File: src/rtl/wb_arbiter.sv
// Writeback arbiter: merges single-cycle ALU results with in-order LSU load results
// into one registered register-file write port, and flags pending-load read hazards.
module wb_arbiter #(
    parameter int unsigned XLEN       = 32,
    parameter int unsigned REGID_W    = 5,
    parameter int unsigned FIFO_DEPTH = 2
) (
    input  logic                            clk,
    input  logic                            rst,
    input  logic                            alu_wb_valid,
    input  logic [REGID_W-1:0]              alu_wb_addr,
    input  logic [XLEN-1:0]                 alu_wb_data,
    input  logic                            lsu_wb_valid,
    output logic                            lsu_wb_ready,
    input  logic [REGID_W-1:0]              lsu_wb_addr,
    input  logic [XLEN-1:0]                 lsu_wb_data,
    input  logic [REGID_W-1:0]              rs1_addr,
    input  logic [REGID_W-1:0]              rs2_addr,
    output logic                            rs1_pending,
    output logic                            rs2_pending,
    output logic [$clog2(FIFO_DEPTH):0]     fifo_count,
    output logic                            rd_write,
    output logic [REGID_W-1:0]              rd_addr,
    output logic [XLEN-1:0]                 rd_wdata
);

    localparam int unsigned IDX_W = $clog2(FIFO_DEPTH);
    localparam int unsigned PTR_W = IDX_W + 1;

    logic [PTR_W-1:0]      wr_ptr_q, wr_ptr_d;
    logic [PTR_W-1:0]      rd_ptr_q, rd_ptr_d;
    logic [FIFO_DEPTH-1:0] ent_valid_q, ent_valid_d;
    logic [REGID_W-1:0]    ent_addr_q [FIFO_DEPTH];
    logic [XLEN-1:0]       ent_data_q [FIFO_DEPTH];

    logic                  rd_write_q, rd_write_d;
    logic [REGID_W-1:0]    rd_addr_q, rd_addr_d;
    logic [XLEN-1:0]       rd_wdata_q, rd_wdata_d;
    logic                  rd_from_lsu_q, rd_from_lsu_d;

    logic                  full, empty, accept, alu_req, lsu_keep, push, pop;
    logic [IDX_W-1:0]      wr_idx, rd_idx;

    assign wr_idx = wr_ptr_q[IDX_W-1:0];
    assign rd_idx = rd_ptr_q[IDX_W-1:0];
    assign full   = (wr_idx == rd_idx) && (wr_ptr_q[PTR_W-1] != rd_ptr_q[PTR_W-1]);
    assign empty  = (wr_ptr_q == rd_ptr_q);

    assign lsu_wb_ready = !full && !rst;
    assign accept       = lsu_wb_valid && lsu_wb_ready;
    assign alu_req      = alu_wb_valid && (alu_wb_addr != '0);
    assign lsu_keep     = accept && (lsu_wb_addr != '0);

    // Priority: ALU, then FIFO head, then LSU bypass
    always_comb begin
        push          = 1'b0;
        pop           = 1'b0;
        ent_valid_d   = ent_valid_q;
        rd_write_d    = 1'b0;
        rd_addr_d     = rd_addr_q;
        rd_wdata_d    = rd_wdata_q;
        rd_from_lsu_d = 1'b0;

        if (alu_req) begin
            rd_write_d = 1'b1;
            rd_addr_d  = alu_wb_addr;
            rd_wdata_d = alu_wb_data;
            push       = lsu_keep && (lsu_wb_addr != alu_wb_addr);
            for (int unsigned i = 0; i < FIFO_DEPTH; i++) begin
                if (ent_valid_q[IDX_W'(i)] && (ent_addr_q[IDX_W'(i)] == alu_wb_addr)) begin
                    ent_valid_d[IDX_W'(i)] = 1'b0;
                end
            end
        end else if (!empty) begin
            pop                 = 1'b1;
            push                = lsu_keep;
            ent_valid_d[rd_idx] = 1'b0;
            if (ent_valid_q[rd_idx]) begin
                rd_write_d    = 1'b1;
                rd_addr_d     = ent_addr_q[rd_idx];
                rd_wdata_d    = ent_data_q[rd_idx];
                rd_from_lsu_d = 1'b1;
            end
        end else if (lsu_keep) begin
            rd_write_d    = 1'b1;
            rd_addr_d     = lsu_wb_addr;
            rd_wdata_d    = lsu_wb_data;
            rd_from_lsu_d = 1'b1;
        end

        // The push slot is always free, so it never collides with a kill or pop
        if (push) begin
            ent_valid_d[wr_idx] = 1'b1;
        end
        wr_ptr_d = wr_ptr_q + PTR_W'(push);
        rd_ptr_d = rd_ptr_q + PTR_W'(pop);
    end

    always_ff @(posedge clk or posedge rst) begin
        if (rst) begin
            wr_ptr_q      <= '0;
            rd_ptr_q      <= '0;
            ent_valid_q   <= '0;
            rd_write_q    <= 1'b0;
            rd_addr_q     <= '0;
            rd_wdata_q    <= '0;
            rd_from_lsu_q <= 1'b0;
        end else begin
            wr_ptr_q      <= wr_ptr_d;
            rd_ptr_q      <= rd_ptr_d;
            ent_valid_q   <= ent_valid_d;
            rd_write_q    <= rd_write_d;
            rd_addr_q     <= rd_addr_d;
            rd_wdata_q    <= rd_wdata_d;
            rd_from_lsu_q <= rd_from_lsu_d;
        end
    end

    // Payload storage needs no reset; the valid bits qualify it
    always_ff @(posedge clk) begin
        if (push) begin
            ent_addr_q[wr_idx] <= lsu_wb_addr;
            ent_data_q[wr_idx] <= lsu_wb_data;
        end
    end

    always_comb begin
        rs1_pending = 1'b0;
        rs2_pending = 1'b0;
        for (int unsigned i = 0; i < FIFO_DEPTH; i++) begin
            if (ent_valid_q[IDX_W'(i)] && (ent_addr_q[IDX_W'(i)] == rs1_addr)) rs1_pending = 1'b1;
            if (ent_valid_q[IDX_W'(i)] && (ent_addr_q[IDX_W'(i)] == rs2_addr)) rs2_pending = 1'b1;
        end
        if (rd_write_q && rd_from_lsu_q && (rd_addr_q == rs1_addr)) rs1_pending = 1'b1;
        if (rd_write_q && rd_from_lsu_q && (rd_addr_q == rs2_addr)) rs2_pending = 1'b1;
        if (rs1_addr == '0) rs1_pending = 1'b0;
        if (rs2_addr == '0) rs2_pending = 1'b0;
    end

    assign fifo_count = wr_ptr_q - rd_ptr_q;
    assign rd_write   = rd_write_q;
    assign rd_addr    = rd_addr_q;
    assign rd_wdata   = rd_wdata_q;

endmodule

File: config.mk
export PLATFORM = asap7
export DESIGN_NAME = wb_arbiter
export DESIGN_NICKNAME = d
export VERILOG_FILES = /design/src/rtl/wb_arbiter.sv
export SDC_FILE = /design/constraint.sdc
export NUM_CORES = 1
export LEC_CHECK = 0
export BUFFER_PORTS_ARGS = -buffer_cell BUFx2_ASAP7_75t_R
export CAP_MARGIN = 0
export CORE_MARGIN = 3
export CORE_UTILIZATION = 50
export CORNER = TC
export DETAILED_ROUTE_END_ITERATION = 8
export GPL_ROUTABILITY_DRIVEN = 0
export PLACE_DENSITY_LB_ADDON = 0.05
export SKIP_CTS_REPAIR_TIMING = 1
export SYNTH_ARGS = -nofsm -noshare
export SYNTH_HDL_FRONTEND = slang
export SYNTH_SLANG_ARGS = --single-unit
export TNS_END_PERCENT = 1
File: constraint.sdc
# times in ps, capacitances in fF
create_clock -name clk -period 860 [get_ports clk]
set_input_delay 86 -clock clk [delete_from_list [all_inputs] [get_ports clk]]
set_output_delay 86 -clock clk [all_outputs]
set_load 0.5 [all_outputs]
==> key figures, run 1 <==
Floorplanning
  – Initial Util: 51.30%
  – Die H: 20.06 um
  – Die Width: 20.06 um
  – Die ar.: 402.2 um^2
  – Standard-cell rows: 51
  – Core Box Area: 192.6 um^2
  – IO Pins: 131

Setup path
  – CP peak stage delay: 89 ps
  – Critical R2R Launch: wr_ptr_q[0]$_DFF_PP0_
  – Crit-path slowest cell: XNOR2x1
  – Cell family with most CP delay: buffers and inverters
  – Cell Chain, Critical Path: XNOR2x1 > BUFx3 > AOI22x1 > AO21x2 > BUFx3 > AND3x1 > XNOR2x2
  – CP startpoint kind: register
  – CP endpoint kind: register
  – Critical path type: register to register
  – Arr. time, crit path: 634 ps
  – Crit Path Max Fanout: 63
  – CP Buf/Inv Count: 2
  – Cell mode on critical path: BUFx3
  – Crit path from: wr_ptr_q[0]$_DFF_PP0_
  – Worst Path Required: 927 ps

CTS
  – CTS buffer count: 17
  – H-tree depth: 4
  – CTS Sinks: 119
  – CTS tree: done
  – Worst skew pair latency: 86 ps
  – CTS clk-pin slew, worst paths: 14 ps
  – Clk buf depth: 2
  – CTS Root Cell: BUFx4

Timing
  – Final setup violation count: 0
  – RSZ-0062 raised after global routing: false
  – Worst-margin pin slew: 249.4 ps
  – Max-slew headroom: 22.07%
  – Setup TNS: 0 ps
  – Final hold vios: 0
  – Tightest hold margin: 24.78 ps
  – Final period utilization: 65.88%
  – Final min period: 566.6 ps
  – Clock skew: 7.411 ps
  – F_max: 1765 MHz
  – Fin. max-slew vios: 0

Logic synthesis
  – Number of synthesized register bits: 119
  – Post-synth cell types: 39
  – Synth Cell Area: 98.79 um^2
  – Post-synthesis sequential area ratio: 39.11%
  – Synth Instances: 733
  – YS warnings: 1
  – Synthesized area per cell: 0.1348 um^2

Drt
  – Final WL: 2.574 mm
  – Routed WL per cell: 2.627 um
  – Drt drc: 0
  – M4 wire length: 284 um
  – 1st-pass router iterations: 4
  – Starting DRT DRC Count: 193
  – M2 wire length: 1.032 mm
  – Drt via density: 7.563
  – Via count: 7412
  – Final ANT Viol Nets: 0
  – Routed length on M3: 1.072 mm

Cells and area
  – Footprint of the multi-input gates: 50.10 um^2
  – Fillers: 1013
  – Post-Route Utilization: 58.69%
  – Area occupied by registers: 38.64 um^2
  – Post-layout net count: 954
  – Share of layout cells above drive strength 1: 33.14%
  – Diode count: 0
  – Area growth, synth to finish: 14.42%

Global route
  – Vias in the first global route: 6618
  – First-pass GRT wire length: 3.804 mm
  – All-Layer GR Usage: 7.408%
  – Largest net degree at the start of global routing: 71
  – GR Overflow Total: 0

Placed design
  – Port bufs: 130
  – Final HPWL DP: 1.820 mm

Power and ir drop
  – Maximum vdd drop: 2.485 mV
  – Leak: 0.08339 uW
  – PD cells: 10000 mW/mm^2
  – Final Total Pwr: 1131 uW

Hold path
  – Min-Delay Path Class: input pin to register
  – Min-Delay Startpoint: lsu_wb_data[29]

Status
  – Status: finished clean

Run
  – Max Cap Viol: 0
## worst paths after layout
| check | to | slack [ps] | depth (start not counted) |
|---|---|---|---|
| hold / removal | ent_data_q[1][29]$_DFFE_PP_ | 25 | 2 |
| hold reg to reg | ent_data_q[0][9]$_DFFE_PP_ | 66 | 2 |
| setup / recovery | wr_ptr_q[0]$_DFF_PP0_ | 293 | 7 |
| max in group asynchronous | wr_ptr_q[0]$_DFF_PP0_ | 754 | 2 |
| setup reg to reg | wr_ptr_q[0]$_DFF_PP0_ | 293 | 7 |
| min in group asynchronous | rd_wdata[14]$_DFFE_PP0P_ | 50 | 2 |
## flip-flops by register name, indices dropped and copies added (netlist names)
name and flops:
ent_data_q 64, rd_wdata 32, ent_addr_q 10, rd_addr 5, ent_valid_q 2, rd_ptr_q 2, wr_ptr_q 2, rd_from_lsu_q 1
rd_write 1
## power by group
group | total (uW) | internal, uW | leakage (uW) | switching (uW)
Combinational | 562 | 279 | 0.0500 | 284
Sequential | 363 | 303 | 0.0248 | 59.3
Clock | 206 | 137 | 0.00866 | 69.1
## cell usage in the layout, fill, tap and decap left out, types with 4 or more instances in the layout
| master | synthesis | layout |
|---|---|---|
| XNOR2x2 | 20 | 20 |
| OA211x2 | 10 | 10 |
| XOR2x2 | 22 | 22 |
| BUFx4f | 3 | 4 |
| TIEHIx1 | 1 | 45 |
| AO221x1 | 27 | 27 |
| OR3x1 | 10 | 10 |
| BUFx3 | 2 | 5 |
| OR4x1 | 4 | 4 |
| INVx3 | 1 | 4 |
| AOI21x1 | 40 | 40 |
| BUFx10 | 0 | 18 |
| BUFx2 | 40 | 131 |
| AO21x2 | 51 | 51 |
| NAND2x1 | 5 | 5 |
| NOR2x1 | 30 | 30 |
| AO21x1 | 97 | 97 |
| DFFASRHQNx1 | 45 | 45 |
| INVx1 | 78 | 78 |
| AOI221x1 | 9 | 9 |
| AO22x1 | 5 | 5 |
| AND2x2 | 10 | 10 |
| AND3x1 | 101 | 101 |
| OA21x2 | 5 | 5 |
| DFFHQNx1 | 74 | 74 |
| OR5x1 | 5 | 5 |
## cell usage after synthesis (all sizes together)
cell type  number  area share [%]
AO21          148              14
AND3          102             9.0
INV            80             3.6
DFFHQN         74              22
BUF            65             6.6
DFFASRHQN      45              17
AOI21          40             4.7
NOR2           30             2.7
AO221          27             4.0
XOR2           22             3.6
XNOR2          21             3.4
AND2           12             1.2
OA211          10             1.2
OR3            10            0.89
AOI221          9             1.9
AO22            5            0.66
NAND2           5            0.44
OA21            5            0.52
OR5             5            0.59
OR4             4            0.41
AND5            3            0.35
AOI22           2            0.30
OAI21           2            0.24
OAI22           2            0.30
AND4            1            0.10
NOR3            1            0.16
OA222           1            0.18
OR2             1           0.089
TIEHI           1           0.044
## per-layer routing
metal | GRT usage, % | vias up
M6 | 0 | 0
M7 | 0 | -
M2 | 16.99 | 4054
M3 | 12.47 | 471
M4 | 3.254 | 108
M1 | - | 2775
M5 | 3.887 | 4
## stage by stage
step	worst slack, ps	instance area, um^2	cells
6_report	293.4	113.0	980
5_1_grt	267.9	113.0	980
4_1_cts	293.4	113.0	980
3_5_place_dp	299.3	107.1	949
3_3_place_gp	310.2	107.1	949
2_1_floorplan	432.9	100.7	777
## final cells by class
class | count | share of cell area, %
multi-input cells | 468 | 44.32
flip-flops and latches | 119 | 34.18
repair buffers | 135 | 8.771
clock buffers | 27 | 4.979
inverters | 80 | 3.147
well taps | 102 | 2.631
tie cells | 45 | 1.741
clock inverters | 4 | 0.2322
## kinds of logic (layout without fill, tap and decap cells)
kind of cell	after synthesis	count (layout)	share of synthesized area, %
AND/OR/NAND/NOR	174	174	15.92
flip-flops	119	119	39.11
XOR/XNOR	43	43	6.995
AO/OA/AOI/OAI	251	251	27.79
other	1	45	0.04427
buffers and inverters	145	246	10.14
Note: power is estimated with default switching activity, not from simulation.
==> run 2, diff against run 1 <==
==> constraint.sdc (replaced) <==
# times in ps, capacitances in fF
create_clock -name clk -period 470 [get_ports clk]
set_input_delay 47 -clock clk [delete_from_list [all_inputs] [get_ports clk]]
set_output_delay 47 -clock clk [all_outputs]
set_load 0.5 [all_outputs]
==> run 2 against run 1 <==
Compared with the run above:
- sequential power grew 83%
- first-iteration DRC count grew 28%
- core utilization grew 2.9 points
==> key figures, run 2 (synthesis gave the netlist of run 1 again) <==
Drt
  – Via count: 7753
  – Starting DRT DRC Count: 248
  – Drt via density: 7.335
  – M2 wire length: 1.031 mm
  – Drt drc: 0
  – Final ANT Viol Nets: 0
  – Final WL: 2.603 mm
  – Routed WL per cell: 2.463 um
  – Routed length on M3: 1.110 mm
  – M4 wire length: 284 um
  – 1st-pass router iterations: 4
  – Top layer in use: M5

Power and ir drop
  – PD cells: 17490 mW/mm^2
  – Maximum vdd drop: 4.284 mV
  – Leak: 0.08889 uW

Global route
  – Vias in the first global route: 6808
  – Largest net degree at the start of global routing: 48
  – GR Overflow Total: 0
  – First-pass GRT wire length: 3.830 mm
  – All-Layer GR Usage: 7.473%

Setup path
  – Critical path type: register to register
  – Crit Path Max Fanout: 29
  – Reg2Reg Setup Slack: 59 ps
  – Cells on worst reg2reg path: 7
  – Arr. time, crit path: 473 ps
  – Critical R2R Launch: rd_ptr_q[0]$_DFF_PP0_
  – Worst R2R End: rd_addr[0]$_DFFE_PP0P_
  – CP startpoint kind: register
  – CP endpoint kind: register
  – Worst Path Required: 532 ps

CTS
  – CTS clk-pin slew, worst paths: 15 ps
  – H-tree depth: 4
  – Worst skew pair latency: 83 ps
  – Clk buf depth: 2
  – CTS Root Cell: BUFx4
  – CTS Sinks: 119
  – CTS buffer count: 17
  – CTS tree: done

Floorplanning
  – Initial Util: 51.30%
  – Die H: 20.06 um
  – IO Pins: 131
  – Core Box Area: 192.6 um^2
  – Die ar.: 402.2 um^2
  – Standard-cell rows: 51
  – Die Width: 20.06 um

Placed design
  – Port bufs: 130
  – Placed insts: 959
  – Final HPWL DP: 1.912 mm

Hold path
  – WHS Endpoint: ent_data_q[1][4]$_DFFE_PP_
  – Min-Delay Path Class: input pin to register
  – WHS Path Cells: 3
  – Min-Delay Startpoint: lsu_wb_data[4]

Cells and area
  – Fillers: 1061
  – Footprint of the multi-input gates: 50.10 um^2
  – Largest register FFs: 64
  – Commonest non-fill, non-tap cell in the layout: BUFx2
  – Share of layout cells above drive strength 1: 38.64%
  – Diode count: 0
  – Area occupied by registers: 38.64 um^2
  – Most frequent cells in the layout: BUFx2, AND3x1, AO21x1
  – Final Non-Filler Cells: 1057
  – Largest Register: ent_data_q
  – Area growth, synth to finish: 20.00%
  – Post-layout net count: 1030

Timing
  – Final min period: 411.0 ps
  – F_max: 2433 MHz
  – RSZ-0062 raised after global routing: false
  – Max-slew headroom: 55.13%
  – Worst-margin pin slew: 143.6 ps
  – Fin. max-slew vios: 0
  – Clock skew: 4.863 ps
  – Setup TNS: 0 ps
  – Final setup violation count: 0
  – Final period utilization: 87.46%
  – Final hold vios: 0

Status
  – Status: finished clean

Run
  – Max Cap Viol: 0
run 2: cell type report:
cell class	count	area share, %
Sequential cell	119	32.59
Clock buffer	25	4.157
Clock inverter	7	0.5165
Timing Repair Buffer	211	13.31
Tie cell	45	1.660
Tap cell	102	2.509
Multi-Input combinational cell	468	42.26
Inverter	80	3.001
run 2: worst max-delay path by stage:
stage | start | slack (ps) | endpoint | cells after the start
2_1_floorplan | rst | 82 | rd_wdata[10]$_DFFE_PP0P_ | 6
3_3_place_gp | rd_ptr_q[0]$_DFF_PP0_ | 68 | rd_addr[4]$_DFFE_PP0P_ | 7
3_5_place_dp | rd_ptr_q[0]$_DFF_PP0_ | 61 | rd_addr[0]$_DFFE_PP0P_ | 7
4_1_cts | rd_ptr_q[0]$_DFF_PP0_ | 58 | fifo_count[1] | 5
5_1_grt | rd_ptr_q[0]$_DFF_PP0_ | 41 | rd_addr[0]$_DFFE_PP0P_ | 7
6_report | rd_ptr_q[0]$_DFF_PP0_ | 59 | rd_addr[0]$_DFFE_PP0P_ | 7
run 2: power by group:
group / total [uW] / switching, uW / internal, uW
registers: 664 / 108 / 555
logic: 1060 / 526 / 531
clock network: 353 / 131 / 222
total: 2070 / 765 / 1310
run 2: per-layer routing:
metal,global-route usage [%],up-vias
M3,12.97,509
M2,17.32,4211
M7,0,-
M5,3.389,0
M1,-,2928
M4,3.082,105
M6,0,0
run 2: critical path, cell delays in order (launching register included):
cell,delay [ps]
DFFASRHQNx1,70
BUFx3,47
INVx1,66
AOI221x1,44
NOR3x1,52
BUFx3,51
AO22x1,37
AO21x1,17
run 2: per-stage QoR:
step,util (%),power [uW],area [um^2],setup WS (ps),hold slack [ps]
2_1_floorplan,-,1568,100.7,81.94,54.90
4_1_cts,59.06,2069,113.7,58.35,-21.33
6_report,61.56,2073,118.6,58.96,5.265
5_1_grt,61.56,2151,118.6,40.85,1.278
3_3_place_gp,56.18,1705,108.2,67.65,65.21
3_5_place_dp,56.18,1719,108.2,61.47,66.07
==> run 3, diff against run 2 <==
--- a/config.mk
+++ b/config.mk
@@ -10,6 +10,7 @@
 export CORE_MARGIN = 3
 export CORE_UTILIZATION = 50
 export CORNER = TC
+export CTS_BUF_LIST = BUFx8_ASAP7_75t_R BUFx16f_ASAP7_75t_R
 export DETAILED_ROUTE_END_ITERATION = 8
 export GPL_ROUTABILITY_DRIVEN = 0
 export PLACE_DENSITY_LB_ADDON = 0.05
==> run 3 against run 2 <==
Compared with the run above:
- hold slack lost 2.9 ps
- critical path depth shrank 1
- register-to-register slack is essentially flat
- flip-flop and latch count is the same
- sequential share of layout area grew 0.33 points
- core utilization shrank 0.61 points
- highest routed layer unchanged
==> key figures, run 3 (synthesis gave the netlist of run 1 again) <==
CTS
  – Clk buf depth: 2
  – H-tree depth: 4
  – CTS clk-pin slew, worst paths: 12 ps
  – CTS Sinks: 119
  – CTS tree: done
  – CTS Root Cell: BUFx8
  – CTS buffer count: 17
  – Worst skew pair latency: 77 ps

Setup path
  – CP startpoint kind: register
  – Cell mode on critical path: XNOR2x2
  – Cell family with most CP delay: XOR/XNOR gates
  – Crit Path Max Fanout: 39
  – Worst Path Required: 530 ps
  – CP Buf/Inv Count: 1
  – Cell Chain, Critical Path: XNOR2x2 > AOI22x1 > AO21x2 > BUFx6f > AND2x4 > XNOR2x2
  – Critical path type: register to register
  – Crit-path slowest cell: XNOR2x2
  – CP endpoint kind: register
  – CP peak stage delay: 69 ps
  – Arr. time, crit path: 470 ps

Floorplanning
  – Initial Util: 51.30%
  – IO Pins: 131
  – Standard-cell rows: 51
  – Die ar.: 402.2 um^2
  – Core Box Area: 192.6 um^2
  – Die H: 20.06 um
  – Die Width: 20.06 um

Global route
  – First-pass GRT wire length: 3.833 mm
  – GR Overflow Total: 0
  – All-Layer GR Usage: 7.488%
  – Largest net degree at the start of global routing: 48
  – Vias in the first global route: 6830

Cells and area
  – Diode count: 0
  – Fillers: 1079
  – Post-route cell area: 117.4 um^2
  – Commonest non-fill, non-tap cell in the layout: BUFx2
  – Area growth, synth to finish: 18.80%
  – Share of layout cells above drive strength 1: 36.33%
  – Post-layout net count: 997
  – Most frequent cells in the layout: BUFx2, AND3x1, AO21x1
  – Largest Register: ent_data_q
  – Largest register FFs: 64

Drt
  – Drt via density: 7.374
  – Final WL: 2.582 mm
  – Drt drc: 0
  – Final ANT Viol Nets: 0
  – Routed WL per cell: 2.521 um
  – 1st-pass router iterations: 4
  – Starting DRT DRC Count: 251
  – Via count: 7551

Timing
  – Final min period: 410.5 ps
  – Max-slew headroom: 55.05%
  – Final setup violation count: 0
  – Final hold vios: 0
  – F_max: 2436 MHz
  – Worst-margin pin slew: 143.9 ps
  – Fin. max-slew vios: 0
  – RSZ-0062 raised after global routing: false
  – Clock skew: 5.568 ps
  – Final period utilization: 87.35%
  – Setup TNS: 0 ps
  – Tightest hold margin: 2.318 ps

Power and ir drop
  – Leak: 0.08881 uW
  – PD cells: 18230 mW/mm^2
  – Maximum vdd drop: 5.135 mV

Placed design
  – Port bufs: 130
  – Placed cell areas: 108.2 um^2
  – Final HPWL DP: 1.912 mm

Run
  – Max Cap Viol: 0

Status
  – Status: finished clean

Hold path
  – Min-Delay Path Class: input pin to register
run 3: cell count changes in the layout (fill, tap and decap cells not counted), sizes merged:
cell  previous run  this run
INV             87        93
BUF            236       197
run 3: metrics by stage:
stage / power [uW] / cells / utilization (%) / setup slack (ps)
2_1_floorplan: 1568 / 777 / - / 81.94
3_3_place_gp: 1705 / 959 / 56.18 / 67.65
3_5_place_dp: 1719 / 959 / 56.18 / 61.47
4_1_cts: 2139 / 991 / 59.69 / 57.66
5_1_grt: 2216 / 1024 / 60.94 / 39.96
6_report: 2139 / 1024 / 60.94 / 59.47
run 3: area by class of cell:
type | instances | area [um^2] | share of cell area, %
multi-input cells | 468 | 50.10 | 42.68
flip-flops and latches | 119 | 38.64 | 32.92
repair buffers | 178 | 13.37 | 11.39
clock buffers | 19 | 5.803 | 4.944
inverters | 80 | 3.558 | 3.031
well taps | 102 | 2.974 | 2.534
tie cells | 45 | 1.968 | 1.677
clock inverters | 13 | 0.9623 | 0.8199
run 3: final timing paths:
kind                                             from                         end  slack [ps]  cells after the start
setup / recovery                wr_ptr_q[1]$_DFF_PP0_       wr_ptr_q[1]$_DFF_PP0_          59                      6
hold / removal                         lsu_wb_addr[3]  ent_addr_q[1][3]$_DFFE_PP_           2                      2
setup reg to reg                wr_ptr_q[1]$_DFF_PP0_       wr_ptr_q[1]$_DFF_PP0_          59                      6
hold reg to reg            ent_data_q[0][9]$_DFFE_PP_  ent_data_q[0][9]$_DFFE_PP_          66                      2
max in group asynchronous                         rst    rd_wdata[31]$_DFFE_PP0P_         361                      4
min in group asynchronous                         rst    rd_wdata[22]$_DFFE_PP0P_           4                      3
run 3: metal layers:
| metal | vias to the layer above | routed length [um] | track usage (%) |
|---|---|---|---|
| M4 | 95 | 274 | 3.054 |
| M7 | - | 0 | 0 |
| M5 | 0 | 167 | 3.447 |
| M3 | 482 | 1113 | 13.02 |
| M1 | 2862 | - | - |
| M6 | 0 | 0 | 0 |
| M2 | 4112 | 1027 | 17.31 |
run 3: where the power goes:
part | internal, uW | leakage (uW) | switching [uW]
sequential | 556 | 0.0248 | 109
combinational | 527 | 0.0538 | 525
clock | 271 | 0.0102 | 151
